==> config.mk <==
export PLATFORM = asap7
export DESIGN_NAME = rx_block_lock
export DESIGN_NICKNAME = d
export VERILOG_FILES = /design/src/rtl/rx_block_lock.sv
export SDC_FILE = /design/constraint.sdc
export NUM_CORES = 1
export LEC_CHECK = 0
export ABC_CLOCK_PERIOD_IN_PS = 900
export BUFFER_PORTS_ARGS = -buffer_cell BUFx2_ASAP7_75t_R
export CELL_PAD_IN_SITES_DETAIL_PLACEMENT = 1
export CELL_PAD_IN_SITES_GLOBAL_PLACEMENT = 1
export CORE_MARGIN = 1
export CORE_UTILIZATION = 46
export CORNER = WC
export DETAILED_ROUTE_END_ITERATION = 6
export MAX_ROUTING_LAYER = M5
export PLACE_DENSITY = 0.88
export SETUP_SLACK_MARGIN = 30.0
export SKIP_CTS_REPAIR_TIMING = 1
export SLEW_MARGIN = 30
export SYNTH_ARGS = -nofsm -noshare
export SYNTH_HDL_FRONTEND = slang
export SYNTH_SLANG_ARGS = --single-unit
export TNS_END_PERCENT = 5
==> constraint.sdc <==
# times in ps, capacitances in fF
create_clock -name i_rxc -period 900 [get_ports i_rxc]
set_input_delay 90 -clock i_rxc [delete_from_list [all_inputs] [get_ports i_rxc]]
set_output_delay 90 -clock i_rxc [all_outputs]
set_load 1 [all_outputs]
==> src/rtl/rx_block_lock.sv <==
// rx_block_lock: 64b/66b sync-header block lock with gearbox slip requests.
// Optional hi-BER monitor enabled by the BER_MONITOR_EN macro.
module rx_block_lock #(
  parameter int LOCK_CNT    = 64,
  parameter int WINDOW_CNT  = 64,
  parameter int INVALID_MAX = 16,
  parameter int SLIP_WAIT   = 32,
  parameter int BER_WINDOW  = 19531
) (
  input  logic       i_rxc,
  input  logic       i_reset_n,
  input  logic [1:0] i_rx_header,
  input  logic       i_rx_valid,
  output logic       o_slip,
  output logic       o_block_lock,
  output logic       o_hi_ber
);
  localparam int SW = $clog2((LOCK_CNT > WINDOW_CNT ? LOCK_CNT : WINDOW_CNT) + 1);
  localparam int IW = $clog2(INVALID_MAX + 1);
  localparam int WW = $clog2(SLIP_WAIT + 1);
  typedef enum logic [1:0] {HUNT, SLIP, WAIT, LOCKED} state_t;
  state_t state_q, state_d;
  logic [SW-1:0] sh_cnt_q, sh_cnt_d, sh_inc;
  logic [IW-1:0] inv_cnt_q, inv_cnt_d, inv_inc;
  logic [WW-1:0] wait_q, wait_d;
  logic hdr_ok;
  assign hdr_ok = i_rx_header[1] ^ i_rx_header[0];
  assign sh_inc = sh_cnt_q + 1'b1;
  assign inv_inc = inv_cnt_q + IW'(!hdr_ok);
  always_comb begin
    state_d = state_q;
    sh_cnt_d = sh_cnt_q;
    inv_cnt_d = inv_cnt_q;
    wait_d = wait_q;
    case (state_q)
      HUNT: if (i_rx_valid) begin
        if (!hdr_ok) state_d = SLIP;
        else if (sh_inc == SW'(LOCK_CNT)) begin
          state_d = LOCKED;
          sh_cnt_d = '0;
        end else sh_cnt_d = sh_inc;
      end
      SLIP: begin
        state_d = WAIT;
        sh_cnt_d = '0;
        inv_cnt_d = '0;
        wait_d = '0;
      end
      WAIT: begin
        wait_d = wait_q + 1'b1;
        if (wait_q == WW'(SLIP_WAIT - 1)) begin
          state_d = HUNT;
          wait_d = '0;
        end
      end
      LOCKED: if (i_rx_valid) begin
        // loss of lock takes priority over a window that completes on the same block
        if (inv_inc == IW'(INVALID_MAX)) state_d = SLIP;
        else if (sh_inc == SW'(WINDOW_CNT)) begin
          sh_cnt_d = '0;
          inv_cnt_d = '0;
        end else begin
          sh_cnt_d = sh_inc;
          inv_cnt_d = inv_inc;
        end
      end
      default: state_d = HUNT;
    endcase
  end
  always_ff @(posedge i_rxc or negedge i_reset_n)
    if (!i_reset_n) begin
      state_q <= HUNT;
      sh_cnt_q <= '0;
      inv_cnt_q <= '0;
      wait_q <= '0;
    end else begin
      state_q <= state_d;
      sh_cnt_q <= sh_cnt_d;
      inv_cnt_q <= inv_cnt_d;
      wait_q <= wait_d;
    end
  assign o_slip = state_q == SLIP;
  assign o_block_lock = state_q == LOCKED;
`ifdef BER_MONITOR_EN
  localparam int TW = $clog2(BER_WINDOW + 1);
  logic [TW-1:0] ber_tmr_q, ber_tmr_d;
  logic [IW-1:0] ber_cnt_q, ber_cnt_d, ber_inc;
  logic hi_ber_q, hi_ber_d, ber_exp;
  always_comb begin
    ber_exp = ber_tmr_q == TW'(BER_WINDOW - 1);
    ber_inc = (i_rx_valid && !hdr_ok && ber_cnt_q != IW'(INVALID_MAX)) ? ber_cnt_q + 1'b1 : ber_cnt_q;
    ber_tmr_d = ber_exp ? '0 : ber_tmr_q + 1'b1;
    ber_cnt_d = ber_exp ? '0 : ber_inc;
    hi_ber_d = (ber_inc == IW'(INVALID_MAX)) | (hi_ber_q & !ber_exp);
  end
  always_ff @(posedge i_rxc or negedge i_reset_n)
    if (!i_reset_n) begin
      ber_tmr_q <= '0;
      ber_cnt_q <= '0;
      hi_ber_q <= 1'b0;
    end else begin
      ber_tmr_q <= ber_tmr_d;
      ber_cnt_q <= ber_cnt_d;
      hi_ber_q <= hi_ber_d;
    end
  assign o_hi_ber = hi_ber_q;
`else
  logic unused_ber_window;
  assign unused_ber_window = ^BER_WINDOW;
  assign o_hi_ber = 1'b0;
`endif
endmodule

==> results of run 1 <==
[per-stage QoR]
step                        util  total power [mW]
after global placement    0.5117           0.09513
after CTS                 0.5258            0.1087
after floorplan                -           0.09432
after global routing      0.5327            0.1151
after detailed placement  0.5165           0.09697
final                     0.5327            0.1115
[per-layer routing]
metal,up-vias,track usage,share of wire
M5,0,0.01782,0.016
M3,45,0.1426,0.57
M4,7,0.01097,0.043
M1,541,-,-
M7,-,-,0
M2,809,0.1297,0.37
M6,0,-,0
[cell families (layout without fill, tap and decap cells)]
group | Yosys count | count (layout) | synth area share
flip-flops | 20 | 20 | 0.3793
XOR/XNOR | 3 | 3 | 0.02407
other | 2 | 21 | 0.004376
AO/OA/AOI/OAI | 50 | 50 | 0.2983
AND/OR/NAND/NOR | 43 | 43 | 0.2108
buffers and inverters | 26 | 29 | 0.08315
[Yosys cell counts (3+ instances only)]
cell type	count	area, um^2
AND2x2	3	0.2624
AO21x1	15	1.312
AO32x1	3	0.3499
AOI21x1	7	0.8165
BUFx2	8	0.5832
DFFASRHQNx1	20	7.582
INVx1	14	0.6124
NAND2x1	7	0.6124
NOR2x1	3	0.2624
OA21x2	6	0.6124
OAI21x1	6	0.6998
OR2x2	4	0.3499
OR3x1	9	0.7873
OR4x1	8	0.8165
OR5x1	4	0.4666
[power groups by stage]
stage	logic (mW)	clock network (mW)	registers (mW)
final	0.0546	0.0121	0.0448
after CTS	0.0494	0.0122	0.0471
after detailed placement	0.0493	0	0.0477
after global routing	0.0571	0.0126	0.0455
after global placement	0.0474	0	0.0477
after floorplan	0.0516	0	0.0428
[final cells by class]
| cell class | instances | share of cell area |
|---|---|---|
| multi-input combinational | 96 | 0.4725 |
| inverter | 15 | 0.02973 |
| sequential | 20 | 0.3361 |
| timing repair buffer | 10 | 0.04137 |
| tap | 48 | 0.06206 |
| clock buffer | 4 | 0.01745 |
| tie | 21 | 0.04072 |
[path summary, 6_finish.rpt]
kind / startpoint / endpoint / slack [ps] / depth (start not counted)
worst max-delay path: state_q[0]$_DFFE_PN0P_ / o_slip / 435 / 4
worst min-delay path: i_reset_n / wait_q[2]$_DFFE_PN0P_ / 30 / 1
worst max register to register: inv_cnt_q[0]$_DFFE_PN0P_ / sh_cnt_q[4]$_DFFE_PN0P_ / 438 / 5
worst min register to register: wait_q[5]$_DFFE_PN0P_ / wait_q[5]$_DFFE_PN0P_ / 88 / 1
max in group asynchronous: i_reset_n / sh_cnt_q[4]$_DFFE_PN0P_ / 834 / 1
min in group i_rxc: wait_q[5]$_DFFE_PN0P_ / wait_q[5]$_DFFE_PN0P_ / 88 / 1
[flip-flops by register name, summed over array words and instances (netlist names)]
| register | count |
|---|---|
| inv_cnt_q | 5 |
| wait_q | 6 |
| sh_cnt_q | 7 |
| state_q | 2 |
[critical path, stage by stage, from the launching register on]
cell	delay (ps)
DFFASRHQNx1	122
BUFx6f	46
INVx2	54
AND2x2	51
BUFx2	31
==> impl_metrics.tcl, run 1 <==
set metrics [dict create \
    syn_area_um2 19.99 \
    area.growth.synth_to_final_pct 12.84 \
    io_buffers 6 \
    cp-start-kind "flop" \
    synth_top_flop_cell "DFFASRHQNx1" \
    drtIter0Drc 47 \
    n_fill_cell 297 \
    io_pins 8 \
    clkPwrFrac 0.109 \
    wl_m3_um 211 \
    rows 24 \
    post-route-period-util 0.5171 \
    clock_skew_ps 6.056 \
    intPower_mw 0.06333 \
    placed_cells 208 \
    fin_crit_ps 465.4 \
    numClockSinks 20 \
    synth_seq_cells 20 \
    maxCapViolCount 0 \
    cts.clk_slew.worst_paths_ps 55 \
    regArea_um2 7.582 \
    post-dp-hpwl_um 280.8 \
    n_antenna_cell 0 \
    drt_first_pass_iters 2 \
    place_congestion 0.5523 \
    avgViaCountPerCell 6.551 \
    dp_worst_setup_slack_ps 376.8 \
    async_reset_ff_frac 1.000 \
    crit_fanout 17 \
    endpoint_kind "output port" \
    cts_tree "built" \
    vias 1402 \
    pwr-share-seq 0.402 \
    cts_max_level 1 \
    clock_latency_ps 70 \
    ir_drop_mv 0.7758 \
    globalRoute.totalOverflow 0 \
    p_comb_frac 0.489 \
    core_um2 42.34 \
    drv_slew 0 \
    relSlewSlack 0.5662 \
    ant_nets 0 \
    first_global_vias 1374 \
    status "completed" \
    tightestPinTransition_ps 138.8 \
    track_usage 0.08181 \
    placed_cell_area_um2 21.87 \
    whs_ps 30.01 \
    setup_violations 0 \
    worstPathArrival_ps 375 \
    fp.dieW_um 8.592 \
    yosysSeqAreaShare 0.3793 \
    drive_above_1_share 0.2229 \
    drc 0 \
    yosysWarnings 1 \
    fin_area_um2 22.56 \
    p_leak_nw 202.3 \
    clk_root_buffer_cell "BUFx2" \
    synthCells 144 \
    synthDistinctLibCells 35 \
    tns_ps 0 \
    grt_start_max_net_pins 21 \
    multi_input_area_um2 10.66 \
    swShare 0.4301 \
    dieArea_um2 73.82 \
    hold_viol_final 0 \
    numCtsBuffers 3 \
    worst_slack_ps 434.6 \
    most-common-layout-cells "DFFASRHQNx1, TIEHIx1, AO21x1, INVx1" \
    die_h_um 8.592 \
    required_ps 810 \
    avgSynthCellArea_um2 0.1388 \
    power_density_mw_per_mm2 4943 \
    power_switching_mw 0.04795 \
    nets 172 \
    m2_length_um 137 \
    rsz0062_at_grt "false" \
    wl_m4_um 16 \
    cts_buffer_depth 2 \
    hp-class "in -> async" \
    setup.worst_path.class "reg -> out" \
    totalWireLength_um 373 \
    wl_per_cell_um 1.743 \
    initial_core_util 0.4721 \
    stdcell_count 214 \
    grt_pass1_wl_um 611 \
    max_freq_mhz 2149 \
]
(Power assumes the default switching activity.)
==> run 2, diff against run 1 <==
- ABC_CLOCK_PERIOD_IN_PS: 900 -> 390
- CORE_UTILIZATION: 46 -> 44
- clock period: 900 -> 390 ps (I/O delays scaled with it)
==> run 2 against run 1 <==
The run now ends with setup timing unresolved. Register-to-register slack worse by 450 ps. Clock skew up 1.7 ps. Clock power up 130%.
==> impl_metrics.tcl, run 2 (synthesized netlist as in run 1, its figures left out) <==
set metrics [dict create \
    grt_start_max_net_pins 21 \
    nets 196 \
    globalRoute.totalOverflow 0 \
    endpoint_kind "flop" \
    status "finished with violations" \
    cts_max_level 1 \
    clock_skew_ps 7.721 \
    drc 0 \
    n_fill_cell 316 \
    avgViaCountPerCell 6.609 \
    hp-class "in -> async" \
    final_core_util 0.5581 \
    totalWireLength_um 436 \
    dieArea_um2 76.39 \
    track_usage 0.09349 \
    r2r-start "inv_cnt_q[1]$_DFFE_PN0P_" \
    tightestPinTransition_ps 137.3 \
    setup.worst_path.class "reg -> reg" \
    post-route-period-util 1.024 \
    ir_drop_mv 2.076 \
    p_comb_frac 0.578 \
    io_buffers 6 \
    fp.dieW_um 8.740 \
    crit_fanout 7 \
    drive_above_1_share 0.3211 \
    rr_worst_depth 6 \
    drtIter0Drc 25 \
    vias 1573 \
    drt_first_pass_iters 2 \
    ant_nets 0 \
    pwr-share-seq 0.322 \
    clk_root_buffer_cell "BUFx2" \
    r2r_slack_ps -9 \
    n_antenna_cell 0 \
    setup_violations 3 \
    area.growth.synth_to_final_pct 21.15 \
    maxCapViolCount 0 \
    cp-start-kind "flop" \
    most-common-layout-cells "BUFx2, DFFASRHQNx1, TIEHIx1, AO21x1, INVx1" \
    place_congestion 0.5248 \
    clock_latency_ps 71 \
    rows 24 \
    top_register "sh_cnt_q" \
    worst_slack_ps -9.264 \
    cts.clk_slew.worst_paths_ps 56 \
    relSlewSlack 0.5711 \
    hold_viol_final 0 \
    initial_core_util 0.4607 \
    m2_length_um 154 \
    swShare 0.4237 \
    grt_pass1_wl_um 702 \
    first_global_vias 1505 \
    intPower_mw 0.1603 \
    numClockSinks 20 \
    worstPathArrival_ps 446 \
    wl_m3_um 241 \
    power_switching_mw 0.1180 \
    p_leak_nw 229.9 \
    rr_endpoint "sh_cnt_q[3]$_DFFE_PN0P_" \
    wl_per_cell_um 1.832 \
    final_common_cell "BUFx2" \
    io_pins 8 \
    die_h_um 8.740 \
    wl_m4_um 34 \
    violations "setup timing" \
    largest_reg_flops 7 \
    max_freq_mhz 2505 \
    post-dp-hpwl_um 325.7 \
    clkPwrFrac 0.100 \
    power_density_mw_per_mm2 11500 \
    core_um2 43.39 \
    rsz0062_at_grt "true" \
    cts_buffer_depth 2 \
    dp_worst_setup_slack_ps -9.081 \
    required_ps 437 \
    reg_top3 "sh_cnt_q x7, wait_q x6, inv_cnt_q x5" \
    cts_tree "built" \
    drv_slew 0 \
    fin_crit_ps 399.3 \
    numCtsBuffers 3 \
]
[run 2: cell types whose count changed in the layout (fill, tap and decap cells not counted)]
cell    delta
BUFx6f     -1
BUFx3      +2
BUFx4f     -1
BUFx2     +24
[run 2: cell type report]
cell class | count | area (um^2) | share of cell area
multi-input cells | 96 | 10.66 | 0.4401
flip-flops and latches | 20 | 7.582 | 0.3131
repair buffers | 34 | 2.595 | 0.1072
well taps | 48 | 1.400 | 0.05780
tie cells | 21 | 0.9185 | 0.03793
inverters | 15 | 0.6707 | 0.02769
clock buffers | 4 | 0.3937 | 0.01626
[run 2: per-stage QoR]
step	hold WS [ps]	setup TNS, ps	area, um^2	total power, mW	cells
detailed placement	68.16	-20.93	23.52	0.2482	231
CTS	-22.88	-39.73	23.91	0.2761	235
global route	2.227	-84.92	24.22	0.2893	238
global placement	67.49	0	23.52	0.2410	231
finish	0.5945	-23.02	24.22	0.2785	238
floorplan	10.75	-255.8	20.82	0.2173	163
[run 2: worst max-delay path by stage]
stage	from	endpoint	slack [ps]	cells past startpoint
floorplan	inv_cnt_q[0]$_DFFE_PN0P_	sh_cnt_q[6]$_DFFE_PN0P_	-31	6
global placement	inv_cnt_q[1]$_DFFE_PN0P_	sh_cnt_q[2]$_DFFE_PN0P_	6	7
detailed placement	inv_cnt_q[1]$_DFFE_PN0P_	sh_cnt_q[2]$_DFFE_PN0P_	-9	7
CTS	inv_cnt_q[1]$_DFFE_PN0P_	sh_cnt_q[2]$_DFFE_PN0P_	-18	7
global route	inv_cnt_q[1]$_DFFE_PN0P_	sh_cnt_q[3]$_DFFE_PN0P_	-19	7
finish	inv_cnt_q[1]$_DFFE_PN0P_	sh_cnt_q[3]$_DFFE_PN0P_	-9	6
[run 2: critical path: stages, from the launching register on]
cell,delay [ps]
DFFASRHQNx1,113
OR2x2,48
OR5x1,81
NAND2x2,44
BUFx3,37
AOI211x1,26
AOI221x1,27
[run 2: power groups by stage]
stage	Combinational [mW]	Sequential [mW]	Clock [mW]
floorplan	0.119	0.0986	0
global placement	0.152	0.0894	0
detailed placement	0.157	0.0910	0
CTS	0.158	0.0898	0.0283
global route	0.169	0.0913	0.0294
finish	0.161	0.0898	0.0278
[run 2: metal layers]
layer | up-vias | part of all wire | track usage
M1 | 589 | - | -
M2 | 890 | 0.35 | 0.1513
M3 | 86 | 0.55 | 0.1629
M4 | 8 | 0.078 | 0.01126
M5 | 0 | 0.014 | 0.01908
M6 | 0 | 0 | -
M7 | - | 0 | -
==> run 3, diff against run 2 <==
- BUFFER_PORTS_ARGS: -buffer_cell BUFx2_ASAP7_75t_R -> default
- CORE_UTILIZATION: 44 -> 46
- DONT_BUFFER_PORTS: default -> 1
==> run 3 against run 2 <==
The run still ends with setup timing unresolved. Setup slack better by 5.8 ps. Clock power down 2%. Register-to-register slack better by 6 ps. Fmax up 1.5%. Die area down 3.4%. Non-clock buffer count down 5. Utilization up 0.45 points. Worst hold slack better by 1.9 ps. Combinational power about the same. Power down 0.91%. First-iteration DRC count up 8.0%. Critical path type unchanged. Largest power group unchanged. Highest routed layer unchanged.
==> impl_metrics.tcl, run 3 (synthesized netlist as in run 1, its figures left out) <==
set metrics [dict create \
    worst_slack_ps -3.457 \
    power_density_mw_per_mm2 11590 \
    rsz0062_at_grt "true" \
    ant_nets 0 \
    pwr-share-seq 0.318 \
    post-dp-hpwl_um 315.6 \
    vias 1482 \
    post-route-period-util 1.009 \
    status "finished with violations" \
    die_h_um 8.592 \
    maxCapViolCount 0 \
    io_buffers 0 \
    cp_cell_sequence "OR2x2 -> OR5x1 -> NAND2x2 -> BUFx3 -> AOI21x1 -> AOI211x1" \
    hp-class "in -> async" \
    fin_crit_ps 393.5 \
    swShare 0.4210 \
    first_global_vias 1417 \
    path_buf_inv 1 \
    max_stage_delay_ps 108 \
    io_pins 8 \
    avgViaCountPerCell 6.361 \
    violations "setup timing" \
    core_um2 42.34 \
    power_mw 0.2760 \
    cts_max_level 1 \
    top_register "sh_cnt_q" \
    grt_start_max_net_pins 21 \
    required_ps 435 \
    whs_ps 2.511 \
    cts.clk_slew.worst_paths_ps 52 \
    final_common_cell "BUFx2" \
    worstPathArrival_ps 438 \
    clk_root_buffer_cell "BUFx2" \
    setup.worst_path.class "reg -> reg" \
    power_switching_mw 0.1162 \
    intPower_mw 0.1596 \
    p_leak_nw 222.4 \
    globalRoute.totalOverflow 0 \
    cp-start-kind "flop" \
    numClockSinks 20 \
    clock_latency_ps 69 \
    initial_core_util 0.4721 \
    clock_skew_ps 5.934 \
    grt_pass1_wl_um 652 \
    drt_first_pass_iters 2 \
    p_comb_frac 0.583 \
    drive_above_1_share 0.3027 \
    max_freq_mhz 2542 \
    setup_violations 3 \
    path_delay_family "simple AND/OR/NAND/NOR gates" \
    clkPwrFrac 0.099 \
    numCtsBuffers 3 \
    reg_top3 "sh_cnt_q x7, wait_q x6, inv_cnt_q x5" \
    largest_reg_flops 7 \
    drtIter0Drc 27 \
    critical_path.slowest_cell "DFFASRHQNx1" \
    drv_slew 0 \
    fp.dieW_um 8.592 \
    tightestPinTransition_ps 140.2 \
    wl_per_cell_um 1.734 \
    hold_viol_final 0 \
    ir_drop_mv 2.359 \
    place_congestion 0.5561 \
    cts_buffer_depth 2 \
    n_antenna_cell 0 \
    area.growth.synth_to_final_pct 19.18 \
    nets 191 \
    rows 24 \
    drc 0 \
    dieArea_um2 73.82 \
    relSlewSlack 0.5618 \
    endpoint_kind "flop" \
    totalWireLength_um 404 \
    track_usage 0.08809 \
    most-common-layout-cells "BUFx2, DFFASRHQNx1, TIEHIx1, AO21x1, INVx1" \
    crit_fanout 7 \
    cts_tree "built" \
]
## run 3: changes by cell type in the layout (fill, tap and decap cells not counted), sizes merged
cell and delta:
BUF -5
## run 3: worst register-to-register path, delay by kind of cell, from the launching register on
family | cells | stage delay [ps]
buffers and inverters | 1 | 44
AO/OA/AOI/OAI | 2 | 44
flip-flops | 1 | 108
AND/OR/NAND/NOR | 3 | 174
## run 3: layout make-up
class                           instances  area [um^2]
Tie cell                               21       0.9185
Inverter                               15       0.6707
Clock buffer                            4       0.3937
Sequential cell                        20        7.582
Fill cell                             312        18.52
Multi-Input combinational cell         96        10.66
Timing Repair Buffer                   29        2.202
Tap cell                               48        1.400
## run 3: path summary, 6_finish.rpt
check	start	endpoint	cells after the start	slack (ps)
worst max-delay path	inv_cnt_q[1]$_DFFE_PN0P_	sh_cnt_q[1]$_DFFE_PN0P_	6	-3
worst max register to register	inv_cnt_q[1]$_DFFE_PN0P_	sh_cnt_q[1]$_DFFE_PN0P_	6	-3
min in group i_rxc	i_rx_valid	state_q[1]$_DFFE_PN0P_	3	6
max in group asynchronous	i_reset_n	inv_cnt_q[4]$_DFFE_PN0P_	2	349
worst min register to register	inv_cnt_q[4]$_DFFE_PN0P_	inv_cnt_q[4]$_DFFE_PN0P_	1	87
worst min-delay path	i_reset_n	wait_q[5]$_DFFE_PN0P_	2	3
## run 3: metal layers
metal  wire length [um]  global-route usage  up-vias
M1                    -                   -      579
M2                  154              0.1426      836
M3                  220              0.1494       60
M4                   22             0.01481        7
M5                    7             0.01839        0
M6                    0                   -        0
M7                    0                   -        -
## run 3: stage by stage
| stage | utilization | std cells | setup TNS [ps] | cell area [um^2] | worst slack [ps] |
|---|---|---|---|---|---|
| finish | 0.5627 | 233 | -7.817 | 23.82 | -3.457 |
| global route | 0.5627 | 233 | -62.33 | 23.82 | -14.11 |
| CTS | 0.5523 | 228 | -15.22 | 23.39 | -8.877 |
| detailed placement | 0.5430 | 224 | -12.00 | 22.99 | -6.851 |
| global placement | 0.5430 | 224 | 0 | 22.99 | 5.973 |
| floorplan | - | 163 | -255.8 | 20.82 | -30.70 |
## run 3: power groups by stage
stage	clock network, mW	logic [mW]	registers, mW
6_report	0.0273	0.161	0.0879
4_1_cts	0.0279	0.155	0.0884
5_1_grt	0.0290	0.168	0.0890
3_5_place_dp	0	0.154	0.0899
3_3_place_gp	0	0.148	0.0891
2_1_floorplan	0	0.119	0.0986
